<file path="config.mk">
export PLATFORM = ihp-sg13g2
export DESIGN_NAME = l1_trigger_intercon
export DESIGN_NICKNAME = d
export VERILOG_FILES = /design/src/rtl/l1_trig_pkg.sv /design/src/rtl/wb_timeout_counter.sv /design/src/rtl/l1_trigger_intercon.sv
export SDC_FILE = /design/constraint.sdc
export NUM_CORES = 1
export LEC_CHECK = 0
export ABC_AREA = 1
export BUFFER_PORTS_ARGS = -buffer_cell sg13g2_buf_1
export CAP_MARGIN = 20
export CORE_MARGIN = 20
export CORE_UTILIZATION = 40
export CTS_CLUSTER_SIZE = 7
export DETAILED_ROUTE_END_ITERATION = 16
export PLACE_DENSITY = 0.75
export SLEW_MARGIN = 20
export SYNTH_ARGS = -nofsm -noshare
export SYNTH_HDL_FRONTEND = slang
export SYNTH_SLANG_ARGS = --single-unit
export TNS_END_PERCENT = 100
</file>
<file path="constraint.sdc">
create_clock -name wb_clk_i -period 1.64 [get_ports wb_clk_i]
set_clock_uncertainty 0.1 [all_clocks]
set_input_delay 0.164 -clock wb_clk_i [delete_from_list [all_inputs] [get_ports wb_clk_i]]
set_output_delay 0.164 -clock wb_clk_i [all_outputs]
set_load 0.03 [all_outputs]
</file>
<file path="src/rtl/l1_trig_pkg.sv">
// Shared definitions for the L1 trigger Wishbone interconnect.
//   space_e  : subspace selected by the top two address bits
//   state_e  : router FSM states
//   rsp_e    : upstream response kind
//   req_t    : latched request fields forwarded downstream
//   resolve_rsp() : folds simultaneous slave responses, err > rty > ack
package l1_trig_pkg;

   localparam int ADR_W      = 15;
   localparam int SPACE_MSB  = 14;
   localparam int SPACE_LSB  = 13;
   localparam int LOCAL_W    = 13;
   localparam int SEL_W      = 4;
   localparam int NUM_SPACES = 4;

   typedef enum logic [1:0] {
      SP_THRESH  = 2'd0,
      SP_CONTROL = 2'd1,
      SP_AGC     = 2'd2,
      SP_BQ      = 2'd3
   } space_e;

   typedef enum logic [1:0] {
      ST_IDLE = 2'd0,
      ST_BUSY = 2'd1,
      ST_DONE = 2'd2
   } state_e;

   typedef enum logic [1:0] {
      RSP_ACK = 2'd0,
      RSP_ERR = 2'd1,
      RSP_RTY = 2'd2
   } rsp_e;

   typedef struct packed {
      logic               we;
      logic [LOCAL_W-1:0] adr;
      logic [SEL_W-1:0]   sel;
   } req_t;

   // Only called once some response bit is known to be set, so the
   // fall-through case is an ack.
   function automatic rsp_e resolve_rsp(input logic err, input logic rty);
      if (err)      return RSP_ERR;
      else if (rty) return RSP_RTY;
      else          return RSP_ACK;
   endfunction

endpackage

</file>
<file path="src/rtl/wb_timeout_counter.sv">
// Cycle counter bounding how long the router waits on a downstream slave.
//   clk, rst_n : clock, asynchronous active-low reset
//   clr        : synchronous clear (held while not waiting)
//   en         : count enable
//   expired    : high on the TIMEOUT-th enabled cycle; never for TIMEOUT=0
module wb_timeout_counter #(
   parameter int TIMEOUT = 256
) (
   input  logic clk,
   input  logic rst_n,
   input  logic clr,
   input  logic en,
   output logic expired
);

   localparam int CW     = (TIMEOUT > 1) ? $clog2(TIMEOUT) : 1;
   localparam int LAST_I = (TIMEOUT > 0) ? TIMEOUT - 1 : 0;
   localparam logic [CW-1:0] LAST = LAST_I[CW-1:0];

   logic [CW-1:0] cnt_q;

   always_ff @(posedge clk or negedge rst_n) begin
      if (!rst_n)               cnt_q <= '0;
      else if (clr)             cnt_q <= '0;
      else if (en && !expired)  cnt_q <= cnt_q + 1'b1;
   end

   // Counter holds 0 on the first waiting cycle, so matching TIMEOUT-1
   // flags the TIMEOUT-th one.
   assign expired = (TIMEOUT != 0) && (cnt_q == LAST);

endmodule

</file>
<file path="src/rtl/l1_trigger_intercon.sv">
// Wishbone 1-to-4 router for the L1 trigger register space.
//   wb_*       : upstream slave port (15-bit address, classic cycles)
//   clock_enabled_i : high when the gated subspaces are clocked
//   thresh_/control_/agc_/bq_ *_o : downstream master ports (13-bit address)
//   thresh_/control_/agc_/bq_ *_i : downstream responses and read data
// One access in flight. Accesses to a gated subspace whose clock is off
// are answered locally with GATED_RDATA; a silent slave is answered with
// err after TIMEOUT cycles, so the upstream bus can never hang.
module l1_trigger_intercon
   import l1_trig_pkg::*;
#(
   parameter int                    DATA_WIDTH  = 32,
   parameter logic [NUM_SPACES-1:0] GATED_MASK  = 4'b0011,
   parameter int                    TIMEOUT     = 256,
   parameter logic [DATA_WIDTH-1:0] GATED_RDATA = '0
) (
   input  logic                  wb_clk_i,
   input  logic                  wb_rst_ni,
   input  logic                  clock_enabled_i,
   input  logic                  wb_cyc_i,
   input  logic                  wb_stb_i,
   input  logic                  wb_we_i,
   input  logic [ADR_W-1:0]      wb_adr_i,
   input  logic [DATA_WIDTH-1:0] wb_dat_i,
   input  logic [SEL_W-1:0]      wb_sel_i,
   output logic                  wb_ack_o,
   output logic                  wb_err_o,
   output logic                  wb_rty_o,
   output logic [DATA_WIDTH-1:0] wb_dat_o,

   output logic                  thresh_cyc_o,
   output logic                  thresh_stb_o,
   output logic                  thresh_we_o,
   output logic [LOCAL_W-1:0]    thresh_adr_o,
   output logic [DATA_WIDTH-1:0] thresh_dat_o,
   output logic [SEL_W-1:0]      thresh_sel_o,
   input  logic                  thresh_ack_i,
   input  logic                  thresh_err_i,
   input  logic                  thresh_rty_i,
   input  logic [DATA_WIDTH-1:0] thresh_dat_i,

   output logic                  control_cyc_o,
   output logic                  control_stb_o,
   output logic                  control_we_o,
   output logic [LOCAL_W-1:0]    control_adr_o,
   output logic [DATA_WIDTH-1:0] control_dat_o,
   output logic [SEL_W-1:0]      control_sel_o,
   input  logic                  control_ack_i,
   input  logic                  control_err_i,
   input  logic                  control_rty_i,
   input  logic [DATA_WIDTH-1:0] control_dat_i,

   output logic                  agc_cyc_o,
   output logic                  agc_stb_o,
   output logic                  agc_we_o,
   output logic [LOCAL_W-1:0]    agc_adr_o,
   output logic [DATA_WIDTH-1:0] agc_dat_o,
   output logic [SEL_W-1:0]      agc_sel_o,
   input  logic                  agc_ack_i,
   input  logic                  agc_err_i,
   input  logic                  agc_rty_i,
   input  logic [DATA_WIDTH-1:0] agc_dat_i,

   output logic                  bq_cyc_o,
   output logic                  bq_stb_o,
   output logic                  bq_we_o,
   output logic [LOCAL_W-1:0]    bq_adr_o,
   output logic [DATA_WIDTH-1:0] bq_dat_o,
   output logic [SEL_W-1:0]      bq_sel_o,
   input  logic                  bq_ack_i,
   input  logic                  bq_err_i,
   input  logic                  bq_rty_i,
   input  logic [DATA_WIDTH-1:0] bq_dat_i
);

   // Downstream responses gathered into vectors indexed by space_e.
   logic [NUM_SPACES-1:0]                 s_ack, s_err, s_rty;
   logic [NUM_SPACES-1:0][DATA_WIDTH-1:0] s_dat;

   assign s_ack = {bq_ack_i, agc_ack_i, control_ack_i, thresh_ack_i};
   assign s_err = {bq_err_i, agc_err_i, control_err_i, thresh_err_i};
   assign s_rty = {bq_rty_i, agc_rty_i, control_rty_i, thresh_rty_i};
   assign s_dat = {bq_dat_i, agc_dat_i, control_dat_i, thresh_dat_i};

   state_e                state_q, state_d;
   space_e                space_q;
   req_t                  req_q;
   logic [DATA_WIDTH-1:0] wdat_q;
   logic [NUM_SPACES-1:0] mst_q;   // one-hot cyc/stb of the active master
   logic                  ack_q, err_q, rty_q;
   logic [DATA_WIDTH-1:0] rdata_q;

   space_e space_in;
   logic   blocked, hit, tmo_expired;
   logic   accept, abort, take_rsp, take_tmo;

   assign space_in = space_e'(wb_adr_i[SPACE_MSB:SPACE_LSB]);
   assign blocked  = GATED_MASK[space_in] & ~clock_enabled_i;
   assign hit      = s_ack[space_q] | s_err[space_q] | s_rty[space_q];

   wb_timeout_counter #(.TIMEOUT(TIMEOUT)) u_tmo (
      .clk     (wb_clk_i),
      .rst_n   (wb_rst_ni),
      .clr     (state_q != ST_BUSY),
      .en      (state_q == ST_BUSY),
      .expired (tmo_expired)
   );

   always_ff @(posedge wb_clk_i or negedge wb_rst_ni) begin
      if (!wb_rst_ni) state_q <= ST_IDLE;
      else            state_q <= state_d;
   end

   // Abort outranks a same-cycle slave response: the master has gone away
   // and must not see a stray ack.
   always_comb begin
      state_d  = state_q;
      accept   = 1'b0;
      abort    = 1'b0;
      take_rsp = 1'b0;
      take_tmo = 1'b0;
      case (state_q)
         ST_IDLE: if (wb_cyc_i && wb_stb_i) begin
            accept  = 1'b1;
            state_d = blocked ? ST_DONE : ST_BUSY;
         end
         ST_BUSY: if (!wb_cyc_i) begin
            abort   = 1'b1;
            state_d = ST_IDLE;
         end else if (hit) begin
            take_rsp = 1'b1;
            state_d  = ST_DONE;
         end else if (tmo_expired) begin
            take_tmo = 1'b1;
            state_d  = ST_DONE;
         end
         ST_DONE: state_d = ST_IDLE;
         default: state_d = ST_IDLE;
      endcase
   end

   // Response flags are set on the edge entering DONE and cleared on every
   // other edge, which makes them single-cycle pulses aligned with DONE.
   always_ff @(posedge wb_clk_i or negedge wb_rst_ni) begin
      if (!wb_rst_ni) begin
         space_q <= SP_THRESH;
         req_q   <= '0;
         wdat_q  <= '0;
         mst_q   <= '0;
         ack_q   <= 1'b0;
         err_q   <= 1'b0;
         rty_q   <= 1'b0;
         rdata_q <= '0;
      end else begin
         ack_q <= 1'b0;
         err_q <= 1'b0;
         rty_q <= 1'b0;
         if (accept) begin
            space_q <= space_in;
            req_q   <= '{we: wb_we_i, adr: wb_adr_i[LOCAL_W-1:0], sel: wb_sel_i};
            wdat_q  <= wb_dat_i;
            if (blocked) begin
               ack_q   <= 1'b1;
               rdata_q <= GATED_RDATA;
            end else begin
               mst_q           <= '0;
               mst_q[space_in] <= 1'b1;
            end
         end
         if (abort) mst_q <= '0;
         if (take_rsp) begin
            mst_q   <= '0;
            rdata_q <= s_dat[space_q];
            case (resolve_rsp(s_err[space_q], s_rty[space_q]))
               RSP_ERR: err_q <= 1'b1;
               RSP_RTY: rty_q <= 1'b1;
               default: ack_q <= 1'b1;
            endcase
         end
         if (take_tmo) begin
            mst_q   <= '0;
            err_q   <= 1'b1;
            rdata_q <= '0;
         end
      end
   end

   assign wb_ack_o = ack_q;
   assign wb_err_o = err_q;
   assign wb_rty_o = rty_q;
   assign wb_dat_o = rdata_q;

   // Request fields fan out to every master; only cyc/stb is steered.
   assign thresh_cyc_o  = mst_q[SP_THRESH];
   assign thresh_stb_o  = mst_q[SP_THRESH];
   assign thresh_we_o   = req_q.we;
   assign thresh_adr_o  = req_q.adr;
   assign thresh_dat_o  = wdat_q;
   assign thresh_sel_o  = req_q.sel;

   assign control_cyc_o = mst_q[SP_CONTROL];
   assign control_stb_o = mst_q[SP_CONTROL];
   assign control_we_o  = req_q.we;
   assign control_adr_o = req_q.adr;
   assign control_dat_o = wdat_q;
   assign control_sel_o = req_q.sel;

   assign agc_cyc_o     = mst_q[SP_AGC];
   assign agc_stb_o     = mst_q[SP_AGC];
   assign agc_we_o      = req_q.we;
   assign agc_adr_o     = req_q.adr;
   assign agc_dat_o     = wdat_q;
   assign agc_sel_o     = req_q.sel;

   assign bq_cyc_o      = mst_q[SP_BQ];
   assign bq_stb_o      = mst_q[SP_BQ];
   assign bq_we_o       = req_q.we;
   assign bq_adr_o      = req_q.adr;
   assign bq_dat_o      = wdat_q;
   assign bq_sel_o      = req_q.sel;

endmodule

</file>
# Word level (Yosys, flattened, before mapping)
# Index checks and enable logic that the tools add are counted.
[op_classes]
n_mux = 52
reduce_logical = 13
eq_ne = 8
bitwise_logic = 4
addsub = 1
order_cmp = 3
[op_table]
columns = ["cell", "count"]
rows = [
  ["32-bit 2-to-1 mux", 5],
  ["32-bit binary-select mux with 2-bit select", 1],
  ["1-bit 2-to-1 mux", 25],
  ["4-bit 2-to-1 mux", 5],
  ["2-bit 2-to-1 mux", 8],
  ["8-bit 2-to-1 mux", 2],
  ["8-bit by 1-bit adder with 8-bit output (second input constant)", 1],
  ["1-bit binary-select mux with 2-bit select", 4],
  ["8-bit equality test (second input constant)", 1],
  ["2-bit by 3-bit < comparator with 1-bit output (second input constant)", 2],
  ["2-bit AND reduction", 3],
  ["3-bit nonzero test", 2],
  ["2-bit by 1-bit equality test with 1-bit output (second input constant)", 2],
  ["4-bit by 1-bit != test with 1-bit output (second input constant)", 1],
  ["4-bit != test (second input constant)", 1],
  ["2-bit case mux with 2 select lines", 1],
  ["4-bit nonzero test", 1],
  ["1-bit logical AND", 3],
  ["1-bit demux with 2-bit select", 1],
  ["2-bit equality test (second input constant)", 1],
  ["2-bit by 1-bit greater-or-equal comparator with 1-bit output (second input constant)", 1],
  ["2-bit logical NOT", 1],
  ["2-bit by 1-bit != test with 1-bit output (second input constant)", 1],
  ["2-bit != test (second input constant)", 1],
  ["other kinds (6)", 7],
]
[word_totals]
inputBits = 197
output_inout_bits = 243
ff_bits = 101

# Longest topological paths before layout
# Gate-level depths: netlist (run 1).
[logic_depth]
depth_word = 12
mapped_depth = 13
ltp_nobuf = 12

# Hierarchy
# Synthesis (run 1) repeated with hierarchy kept, for this count alone.
[hier_totals]
hier_cells = 711
area_unflattened_um2 = 10424.3
[by_module_without_submodules]
columns = ["mod", "n_inst", "area_per_inst_um2", "cells_each", "seq_area_each_um2"]
rows = [
  ["l1_trigger_intercon", 1, 9616.9, 654, 4556.0],
  ["wb_timeout_counter", 1, 807.4, 57, 391.9],
]

# Least setup slack after synthesis (run 1)
# Ideal clock, no wire load.
[synth_timing]
path_kind = "flip-flop to flip-flop"
startpoint = "register u_tmo.cnt_q[0]"
endpoint = "register rdata_q[0], in the netlist wb_dat_o[0]"
slack_ns = 0.376
setup_ns = 0.120
t_arrival_ns = 1.044
required_ns = 1.420
stages_incl_launch_ff = 10
path_cell_list = "dfrbpq_1 nand2_2 nor3_2 nand4_1 nor3_2 a21oi_2 buf_8 buf_16 nand3_1 nand2b_2"
[synth_between]
elab_chain_cells = 7
word_cells_on_any_way = 9
[synth_rtl]
columns = ["item", "line_no", "source"]
rows = [
  ["start, declared", "wb_timeout_counter.sv:20", "logic [CW-1:0] cnt_q;"],
  ["start signal, assigned", "wb_timeout_counter.sv:25", "else if (en && !expired) cnt_q <= cnt_q + 1'b1;"],
  ["8-bit equality test *", "wb_timeout_counter.sv:30", "assign expired = (TIMEOUT != 0) && (cnt_q == LAST);"],
  ["1-bit 2-to-1 mux *", "l1_trigger_intercon.sv:133", "end else if (tmo_expired) begin"],
  ["1-bit 2-to-1 mux *", "l1_trigger_intercon.sv:130", "end else if (hit) begin"],
  ["1-bit 2-to-1 mux *", "l1_trigger_intercon.sv:127", "ST_BUSY: if (!wb_cyc_i) begin"],
  ["1-bit 2-to-1 mux *", "l1_trigger_intercon.sv:122", "case (state_q)"],
  ["3-bit nonzero test (no source line)", "-", ""],
  ["2-bit AND reduction (no source line)", "-", ""],
  ["end signal, assigned", "l1_trigger_intercon.sv:173", "rdata_q <= s_dat[space_q];"],
  ["end, declared", "l1_trigger_intercon.sv:91", "logic [DATA_WIDTH-1:0] rdata_q;"],
]
# Every way passes the cells marked *; elsewhere a longest branch is shown, timed or not.
# A chain may end at the register's enable or synchronous reset.

# Final worst setup path (run 1)
[layout_timing]
startpoint = "register space_q[0]"
endpoint = "register rdata_q[15], in the netlist wb_dat_o[15]"
[layout_between]
elab_chain_cells = 9
word_cells_on_any_way = 21
[layout_rtl]
columns = ["item", "line_no", "source"]
rows = [
  ["start, declared", "l1_trigger_intercon.sv:86", "space_e space_q;"],
  ["start signal, assigned", "l1_trigger_intercon.sv:159", "space_q <= space_in;"],
  ["1-bit binary-select mux with 2-bit select", "l1_trigger_intercon.sv:99", "assign hit = s_ack[space_q] | s_err[space_q] | s_rty[space_q];"],
  ["1-bit 2-to-1 mux (implied by the code)", "l1_trigger_intercon.sv:99", ""],
  ["1-bit OR (2 in a row)", "l1_trigger_intercon.sv:99", ""],
  ["1-bit 2-to-1 mux", "l1_trigger_intercon.sv:130", ""],
  ["1-bit 2-to-1 mux", "l1_trigger_intercon.sv:127", ""],
  ["1-bit 2-to-1 mux", "l1_trigger_intercon.sv:122", ""],
  ["3-bit nonzero test (no source line) or 32-bit 2-to-1 mux (tied branches)", "-", ""],
  ["2-bit AND reduction (no source line) or 32-bit 2-to-1 mux (tied branches)", "-", ""],
]
# Parallel ways exist; a longest one is shown, timed or not. The select of a mux whose other input is x is not followed.

==> out/results.txt, run 1 <==
worst path required time: 1.72 ns
Synth area leaders: dfrbpq_1, buf_1, mux2_1
CTS tree: done
Yosys top cell area share: 44.9%
H-tree depth: 4
DR pass1 iterations: 4
# setup viols final: 0
deepest clock path buffer count: 2
FF/Latch Area: 4950 um^2
core area: 26900 um^2
Area Growth Syn to Fin: 35.0%
fin nets: 1337
row cnt: 43
slowest cell on the critical path: dfrbpq_2
die height: 206 um
share of layout cells above drive strength 1: 6.18%
vias in the first global route: 6132
tap cell count: 0
first-pass GRT wire length: 46700 um
IO buf count: 439
crit-path cells: inv_2 > buf_2 > buf_1 > buf_1 > buf_1 > a21oi_1 > o21ai_1 > a21oi_1 > nand2b_2
clk root buf: buf_8
TritonCTS buffer count: 17
Final ANT Viol Nets: 0
r2r setup slk: 0.15 ns
multi-input combinational cell area: 4130 um^2
RD Place Congestion: 0.656
largest net degree at the start of global routing: 17
Worst-Skew Late Latency: 0.30 ns
Post-synth top cells: buf_1, dfrbpq_1, nand3_1, a21oi_1, nand2b_1
Worst Hold Class: input port to flop
total grt overflow: 0
Max Freq: 669 MHz
Slew @ Worst Pin: 0.250 ns
Yosys Warn Count: 1
Hold Path Cell Cnt: 3
fin crit period: 1.49 ns
vias: 5993
Top-Level Pins: 440
Clock transition at path regs: 0.03 ns
Yosys cell types: 25
post-DR vias/cell: 5.22
leading area contributor after synthesis: dfrbpq_1
Total Power: 10.3 mW
Die Wd: 206 um
Worst setup EP type: flop
arrival time worst endpoint: 1.57 ns
Syn Nets: 935
DP Area: 13200 um^2
dominant synthesized flop cell: dfrbpq_1
Synth Cell Area: 11000 um^2
count leader, synth: buf_1
Fin Setup TNS: 0 ns
crit share post-route: 91.1%
number of clock sinks: 101
Max Cap Violations: 0
die area: 42400 um^2
DR iter-0 viols: 238
design area: 14900 um^2
CP startpoint kind: flop
Final Slew Violations: 0
relative slew slack: 90.0%
GRT Total Usage: 9.87%
Worst Path Class, Setup: flop to flop
Seq/Total Area, Yosys: 44.9%
DP HPWL: 26900 um
number of antenna diodes: 0
worst vdd ir: 7.89 mV
max incr delay on CP: 0.21 ns
leakage power: 859 nW
drt drc: 0
Yosys reg bits: 101
failing checks: fanout limit
Synth Instances: 738
pwr dens: 691 nW/um^2
routed len/inst: 28.8 um
initial antenna violation count: 0
Initial Util: 41.0%
outcome: finished, violations left
R2R depth: 9
Detailed Route WL: 33100 um
cell mode on critical path: buf_1
max-fanout violation count: 1
Avg Cell Area, Syn: 14.9 um^2
filler instances: 1478
CP Max Fanout: 8
final hold vios: 0
==> sequential cells by signal (all words and copies together) (netlist names), 2 cells and up <==
register / count
u_tmo.cnt_q: 8
agc_dat_o: 32
agc_adr_o: 13
agc_sel_o: 4
state_q: 2
mst_q: 4
wb_dat_o: 32
space_q: 2
==> layout make-up <==
class	count	area share (%)
repair buffers	578	31.7
multi-input cells	391	27.7
clock inverters	11	0.402
inverters	51	1.90
clock buffers	17	5.03
flip-flops and latches	101	33.3
==> path summary, 6_finish.rpt <==
| kind | startpoint | endpoint |
|---|---|---|
| worst max-delay path | space_q[0] | wb_dat_o[15] |
| worst min-delay path | wb_adr_i[14] | mst_q[3] |
| worst max register to register | space_q[0] | wb_dat_o[15] |
| worst min register to register | wb_dat_o[10] | wb_dat_o[10] |
| max in group asynchronous | wb_rst_ni | agc_adr_o[10] |
| min in group asynchronous | wb_rst_ni | agc_dat_o[31] |
==> cells by family (layout without fill, tap and decap cells) <==
family	after synthesis	after routing	share of synthesized area [%]
mux	50	50	8.23
buf+inv	246	657	17.7
simple gates	225	225	19.6
compound gates	116	116	9.60
flops	101	101	44.9
==> critical path: cells and delay by family, from the launching register on <==
family / cells / cell delay, ns
simple gates: 1 / 0.10
compound gates: 3 / 0.26
flops: 1 / 0.21
buf+inv: 5 / 0.70
==> where the power goes <==
group          internal, mW  switching [mW]
Clock                  1.48           0.728
Sequential             4.16           0.332
Combinational          1.08            2.51
Total                  6.72            3.57
==> layer usage <==
metal	vias up	global-route usage [%]	share of wire [%]	wire length, um
Metal5	-	0	0	0
Metal2	2757	22.0	46	15100
Metal1	3147	-	-	-
Metal4	0	0.0954	1.4	452
Metal3	89	17.8	53	17600
==> placed cells by master (no fill, tap or decap) <==
| master | Yosys | routed |
|---|---|---|
| inv_1 | 48 | 59 |
| a21oi_1 | 69 | 69 |
| nand2b_2 | 29 | 29 |
| nor3_2 | 3 | 3 |
| nand4_1 | 5 | 5 |
| nor3_1 | 1 | 1 |
| nand2_1 | 33 | 33 |
| nor2b_1 | 3 | 3 |
| nand2b_1 | 69 | 69 |
| nand2_2 | 1 | 1 |
| buf_8 | 5 | 3 |
| dfrbpq_2 | 0 | 1 |
| buf_1 | 177 | 514 |
| o21ai_1 | 46 | 46 |
| inv_2 | 3 | 3 |
| nor2_1 | 8 | 7 |
| buf_16 | 3 | 16 |
| nor2_2 | 0 | 1 |
| buf_4 | 5 | 2 |
| and2_1 | 1 | 1 |
| or2_2 | 1 | 1 |
| dlygate4sd3_1 | 0 | 50 |
| buf_2 | 3 | 10 |
| mux2_1 | 50 | 50 |
| dfrbpq_1 | 101 | 100 |
| nand3_1 | 71 | 71 |
| a21oi_2 | 1 | 1 |
==> metrics by stage <==
stage / hold WS [ns] / std cells / utilization [%] / setup slack, ns
floorplan: 0.161 / 738 / - / 0.376
global placement: 0.185 / 1063 / 49.0 / 0.138
detailed placement: 0.187 / 1064 / 49.0 / 0.0566
CTS: 0.00325 / 1142 / 55.1 / 0.0275
global route: 0.0200 / 1149 / 55.3 / -0.00172
finish: 0.0169 / 1149 / 55.3 / 0.146
==> what timing repair did <==
action,4_1_cts,5_1_grt
hold endpoints to repair,50,0
resized for setup,0,4
setup buffers,0,7
hold buffers,50,0
setup endpoints to repair,0,36
No activity file was read; power rests on OpenSTA's default activity.
==> run 2: changes to the inputs <==
Settings changed: BUFFER_PORTS_ARGS -buffer_cell sg13g2_buf_1 to default, DONT_BUFFER_PORTS from default to 1, PLACE_DENSITY 0.75 to 0.57.
==> out/results.txt, run 2 (synthesis gave the netlist of run 1 again) <==
Worst-Skew Late Latency: 0.30 ns (about the same)
pwr dens: 782 nW/um^2 (+13%)
CTS tree: done
delay-heaviest family, CP: simple AND/OR/NAND/NOR gates
Clock transition at path regs: 0.03 ns (about the same)
r2r setup slk: 0.11 ns (-0.04 ns)
Hold Path Cell Cnt: 3 (unchanged)
Total Power: 9.64 mW (-6.2%)
post-DR vias/cell: 6.30 (+21%)
outcome: finished, violations left
tap cell count: 0 (unchanged)
total grt overflow: 0 (unchanged)
Detailed Route WL: 28300 um (-15%)
IO buf count: 0 (-100%)
Worst Path Class, Setup: flop to flop
Worst R2R End: wb_dat_o[12]
deepest clock path buffer count: 2 (unchanged)
crit share post-route: 93.6% (+2.5 points)
row cnt: 43 (unchanged)
routed len/inst: 36.3 um (+26%)
leakage power: 1010 nW (+18%)
vias in the first global route: 5046 (-18%)
Area Growth Syn to Fin: 11.8%
number of clock sinks: 101 (unchanged)
Initial Util: 41.0% (unchanged)
clk root buf: buf_8
design area: 12300 um^2 (-17%)
max incr delay on CP: 0.22 ns (about the same)
drt drc: 0 (unchanged)
max-fanout violation count: 1 (unchanged)
die height: 206 um (unchanged)
Die Wd: 206 um (unchanged)
worst vdd ir: 6.07 mV (-23%)
die area: 42400 um^2 (unchanged)
CP Max Fanout: 8 (unchanged)
worst hold slack: 0.0216 ns (+0.00468 ns)
GRT Total Usage: 8.61% (-1.3 points)
DR iter-0 viols: 257 (+8.0%)
most common library cell in the layout ignoring fill and taps: buf_1
filler instances: 1528 (+3.4%)
H-tree depth: 4 (unchanged)
Reg2Reg Launch Point: space_q[0]
final worst setup slack: 0.105 ns (-0.0409 ns)
Critical path buffers and inverters: 3 (-2)
TritonCTS buffer count: 17 (unchanged)
cell mode on critical path: nand2_1
relative slew slack: 78.2% (-12 points)
DR WL Metal4: 652 um (+44%)
Metal2 wire length: 13700 um (-9.4%)
Max Freq: 652 MHz (-2.7%)
DP Area: 10300 um^2 (-22%)
failing checks: fanout limit
worst hold endpoint: wb_dat_o[17]
Post-Place Setup Slack: 0.0767 ns (+0.0201 ns)
Final Slew Violations: 0 (unchanged)
fin crit period: 1.53 ns (+0.0409 ns)
Metal3 Wirelength: 13900 um (-21%)
post-route insts no fill: 779 (-32%)
number of antenna diodes: 0 (unchanged)
arrival time worst endpoint: 1.62 ns (+0.05 ns)
largest net degree at the start of global routing: 32 (+15)
DP HPWL: 21500 um (-20%)
initial antenna violation count: 0 (unchanged)
R2R depth: 12 (+3)
Final ANT Viol Nets: 0 (unchanged)
Worst Hold Class: input port to flop
HP Start: bq_dat_i[17]
DR pass1 iterations: 4 (unchanged)
fin nets: 967 (-28%)
Max Cap Violations: 0 (unchanged)
CP startpoint kind: flop
worst path required time: 1.72 ns (about the same)
RD Place Congestion: 0.636 (-3.0%)
Slew @ Worst Pin: 0.548 ns (+0.298 ns)
final hold vios: 0 (unchanged)
# setup viols final: 0 (unchanged)
crit-path cells: inv_2 > nand2_1 > nand3_1 > nand2_1 > nand2_1 > nor2_1 > nor2_1 > a21oi_2 > buf_4 > buf_1 > nand3_1 > nand2b_2
first-pass GRT wire length: 40000 um (-14%)
Worst setup EP type: flop
most frequent cells in the layout: buf_1, dfrbpq_1, nand3_1
Top-Level Pins: 440 (unchanged)
slowest cell on the critical path: dfrbpq_2
vias: 4907 (-18%)
core area: 26900 um^2 (unchanged)
share of layout cells above drive strength 1: 9.88% (+3.7 points)
Inst Count DP: 665 (-38%)
run 2: final cells by class:
type                            instances  area (um^2)  area share, %
Clock buffer                           17          749           6.08
Multi-Input combinational cell        391         4120           33.5
Sequential cell                       101         4950           40.2
Clock inverter                         11         59.9          0.486
Inverter                               51          285           2.31
Timing Repair Buffer                  208         2160           17.5
run 2: timing repair:
action,4_1_cts,5_1_grt
hold endpoints to repair,87,0
gates resized for setup,0,5
setup buffers,0,3
hold buffers,67,0
setup endpoints to repair,0,29
run 2: power by group:
part / internal (mW) / switching [mW] / total [mW]
Clock: 1.48 / 0.748 / 2.23
Combinational: 0.697 / 1.92 / 2.62
Sequential: 4.16 / 0.634 / 4.79
run 2: worst max-delay path by stage:
stage / startpoint / to / slack (ns) / cells past startpoint
after floorplan: u_tmo.cnt_q[0] / wb_dat_o[0] / 0.38 / 9
after global placement: u_tmo.cnt_q[0] / wb_dat_o[27] / 0.15 / 9
after detailed placement: space_q[0] / wb_dat_o[12] / 0.08 / 12
after CTS: space_q[0] / wb_dat_o[12] / 0.08 / 12
after global routing: u_tmo.cnt_q[0] / wb_dat_o[28] / -0.01 / 10
final: space_q[0] / wb_dat_o[12] / 0.11 / 12
run 2: tightest hold or removal path, cell delays in order:
cell	delay [ns]
o21ai_1	0.05
a21oi_1	0.06
nand2b_2	0.08
run 2: through the flow:
stage | TNS [ns] | utilization, %
3_3_place_gp | 0 | 38.2
3_5_place_dp | 0 | 38.2
5_1_grt | -0.0467 | 45.8
6_report | 0 | 45.8
4_1_cts | 0 | 45.2
2_1_floorplan | 0 | -
run 2: per-layer routing:
layer	up-vias	share of wire, %	global-route usage (%)
Metal2	2355	48	20.2
Metal3	133	49	14.6
Metal5	-	0.18	0
Metal1	2411	-	-
Metal4	8	2.3	0.297
==> run 3: changes to the inputs <==
Settings changed: ABC_AREA 1 to default, CORE_UTILIZATION 40 to 50, PLACE_DENSITY 0.57 to 0.68.
==> out/results.txt, run 3 <==
Synth Cell Area: 9910 um^2 (-10%)
Total Power: 9.45 mW (-2.0%)
TritonCTS buffer count: 17 (unchanged)
leading area contributor after synthesis: dfrbpq_1
Post-synth top cells: buf_1, dfrbpq_1, mux2_1, nand2_1, inv_1
clk root buf: buf_8
final hold vios: 0 (unchanged)
Top-Level Pins: 440 (unchanged)
Initial Util: 52.0% (+11 points)
# setup viols final: 0 (unchanged)
Metal3 Wirelength: 9920 um (-29%)
largest family of logic cells by synthesized area: multiplexers
Yosys reg bits: 101 (unchanged)
Worst-Skew Late Latency: 0.29 ns (about the same)
Area Growth Syn to Fin: 10.7%
GRT Total Usage: 8.53% (-0.081 points)
Synth Instances: 524 (-29%)
first-pass GRT wire length: 30700 um (-23%)
Clock transition at path regs: 0.03 ns (about the same)
area share of and/or/nand/nor cells after synthesis: 5.84% (-14 points)
Worst Hold Class: input port to flop
tap cell count: 0 (unchanged)
most frequent cells in the layout: dfrbpq_1, buf_1, dlygate4sd3_1
share of layout cells above drive strength 1: 6.01% (-3.9 points)
Critical path buffers and inverters: 1 (-2)
worst path required time: 1.70 ns (-0.02 ns)
die area: 32700 um^2 (-23%)
share of power burned in the clock network: 23.2% (about the same)
Max Freq: 658 MHz (+0.99%)
max-fanout violation count: 3 (+2)
Slew @ Worst Pin: 0.538 ns (-0.00931 ns)
Net Switching: 2.97 mW (-10%)
arrival time worst endpoint: 1.57 ns (-0.05 ns)
combinational power share: 26.1% (-1.0 points)
R2R depth: 6 (-6)
Pint: 6.47 mW (+2.2%)
vias in the first global route: 3790 (-25%)
drt drc: 0 (unchanged)
RSZ-0062 raised after global routing: no
mux contribution to synthesized area: 23.0% (+15 points)
Hold Path Cell Cnt: 3 (unchanged)
Seq/Total Area, Yosys: 49.9% (+5.0 points)
IO buf count: 0 (unchanged)
dominant synthesized flop cell: dfrbpq_1
delay-heaviest family, CP: multiplexers
Worst Path Class, Setup: flop to flop
Metal2 wire length: 10900 um (-21%)
Yosys Warn Count: 1 (unchanged)
design area: 11000 um^2 (-11%)
Yosys cell types: 30 (+20%)
fin nets: 704 (-27%)
slowest cell on the critical path: mux4_1
DR pass1 iterations: 4 (unchanged)
Synth area leaders: dfrbpq_1, mux4_1, buf_1
core area: 19100 um^2 (-29%)
Detailed Route WL: 21000 um (-26%)
row cnt: 36 (-16%)
failing checks: fanout limit
crit-path cells: mux4_1 > nor3_2 > and2_2 > a21oi_2 > buf_1 > o21ai_1
largest net degree at the start of global routing: 102 (+220%)
most common library cell in the layout ignoring fill and taps: dfrbpq_1
initial antenna violation count: 0 (unchanged)
Post-CTS Setup Bufs: 0 (unchanged)
max incr delay on CP: 0.32 ns (+0.10 ns)
Max Cap Violations: 0 (unchanged)
vias: 3402 (-31%)
DP HPWL: 16400 um (-24%)
count leader, synth: buf_1
CTS tree: done
WP depth: 6 (-6)
leakage power: 602 nW (-41%)
RD Place Congestion: 0.669 (+5.1%)
DR WL Metal4: 263 um (-60%)
Final ANT Viol Nets: 0 (unchanged)
Die Wd: 181 um (-12%)
relative slew slack: 78.5% (+0.37 points)
Final Slew Violations: 0 (unchanged)
CP Max Fanout: 8 (unchanged)
routed len/inst: 40.8 um (+12%)
Syn Nets: 721 (-23%)
number of antenna diodes: 0 (unchanged)
deepest clock path buffer count: 2 (unchanged)
Sw Ratio: 31.5% (-2.8 points)
Yosys top cell area share: 49.9% (+5.0 points)
number of clock sinks: 101 (unchanged)
DP Area: 9150 um^2 (-11%)
compound-cell area share of the yosys netlist: 4.61% (-5.0 points)
xor and xnor area share after synthesis: 0.439% (+0.44 points)
worst vdd ir: 6.13 mV (+0.98%)
CP startpoint kind: flop
DR iter-0 viols: 194 (-25%)
part of the power in registers: 50.8% (+1.1 points)
outcome: finished, violations left
fin crit period: 1.52 ns (-0.0150 ns)
post-DR vias/cell: 6.59 (+4.7%)
Avg Cell Area, Syn: 18.9 um^2 (+27%)
filler instances: 922 (-40%)
H-tree depth: 4 (unchanged)
total grt overflow: 0 (unchanged)
Fin Setup TNS: 0 ns (unchanged)
die height: 181 um (-12%)
crit share post-route: 92.7% (-0.91 points)
Worst setup EP type: flop
pwr dens: 862 nW/um^2 (+10%)
[run 3: worst register-to-register path: stages, from the launching register on]
cell,delay [ns]
dfrbpq_1,0.26
mux4_1,0.32
nor3_2,0.15
and2_2,0.15
a21oi_2,0.14
buf_1,0.16
o21ai_1,0.11
[run 3: cell families after synthesis]
logic type             after synthesis
AO/OA/AOI/OAI                       49
XOR/XNOR                             3
buffers and inverters              216
flip-flops                         101
multiplexers                        87
AND/OR/NAND/NOR                     68
[run 3: power groups by stage]
stage | registers [mW] | clock network [mW] | logic (mW)
after global routing | 4.86 | 2.33 | 2.60
after global placement | 4.83 | 0 | 2.32
after CTS | 4.81 | 2.25 | 2.42
after detailed placement | 4.83 | 0 | 2.34
after floorplan | 5.01 | 0 | 2.06
final | 4.80 | 2.19 | 2.46
[run 3: what timing repair did]
item | CTS | global route
hold buffers | 55 | 3
endpoints found under the hold margin | 157 | 66
setup endpoints to repair | 0 | 8
resized for setup | 0 | 3
[run 3: final timing paths]
check	from	to	slack (ns)
max	space_q[0]	wb_dat_o[18]	0.12
min	wb_cyc_i	wb_ack_o	0.01
max reg2reg	space_q[0]	wb_dat_o[18]	0.12
min reg2reg	u_tmo.cnt_q[7]	u_tmo.cnt_q[7]	0.20
max in group asynchronous	wb_rst_ni	mst_q[0]	0.79
min in group asynchronous	wb_rst_ni	wb_err_o	0.44
[run 3: cell type report]
type | count | area, um^2 | area share [%]
clock inverter | 11 | 59.9 | 0.546
multi-input combinational | 207 | 3360 | 30.6
clock buffer | 17 | 749 | 6.83
inverter | 37 | 201 | 1.84
sequential | 101 | 4950 | 45.1
timing repair buffer | 143 | 1650 | 15.0
[run 3: through the flow]
| step | std cells | utilization (%) | worst slack (ns) | hold WS [ns] |
|---|---|---|---|---|
| after floorplan | 524 | - | 0.305 | 0.161 |
| after global placement | 430 | 48.0 | 0.103 | 0.181 |
| after detailed placement | 430 | 48.0 | 0.0621 | 0.194 |
| after CTS | 513 | 56.9 | 0.0572 | -0.0996 |
| after global routing | 516 | 57.5 | 0.0136 | 0.0318 |
| final | 516 | 57.5 | 0.120 | 0.0133 |
[run 3: metal layers]
metal / part of all wire (%) / global-route usage, %
Metal2: 52 / 20.5
Metal3: 47 / 14.3
Metal5: 0 / 0
Metal4: 1.2 / 0.0410
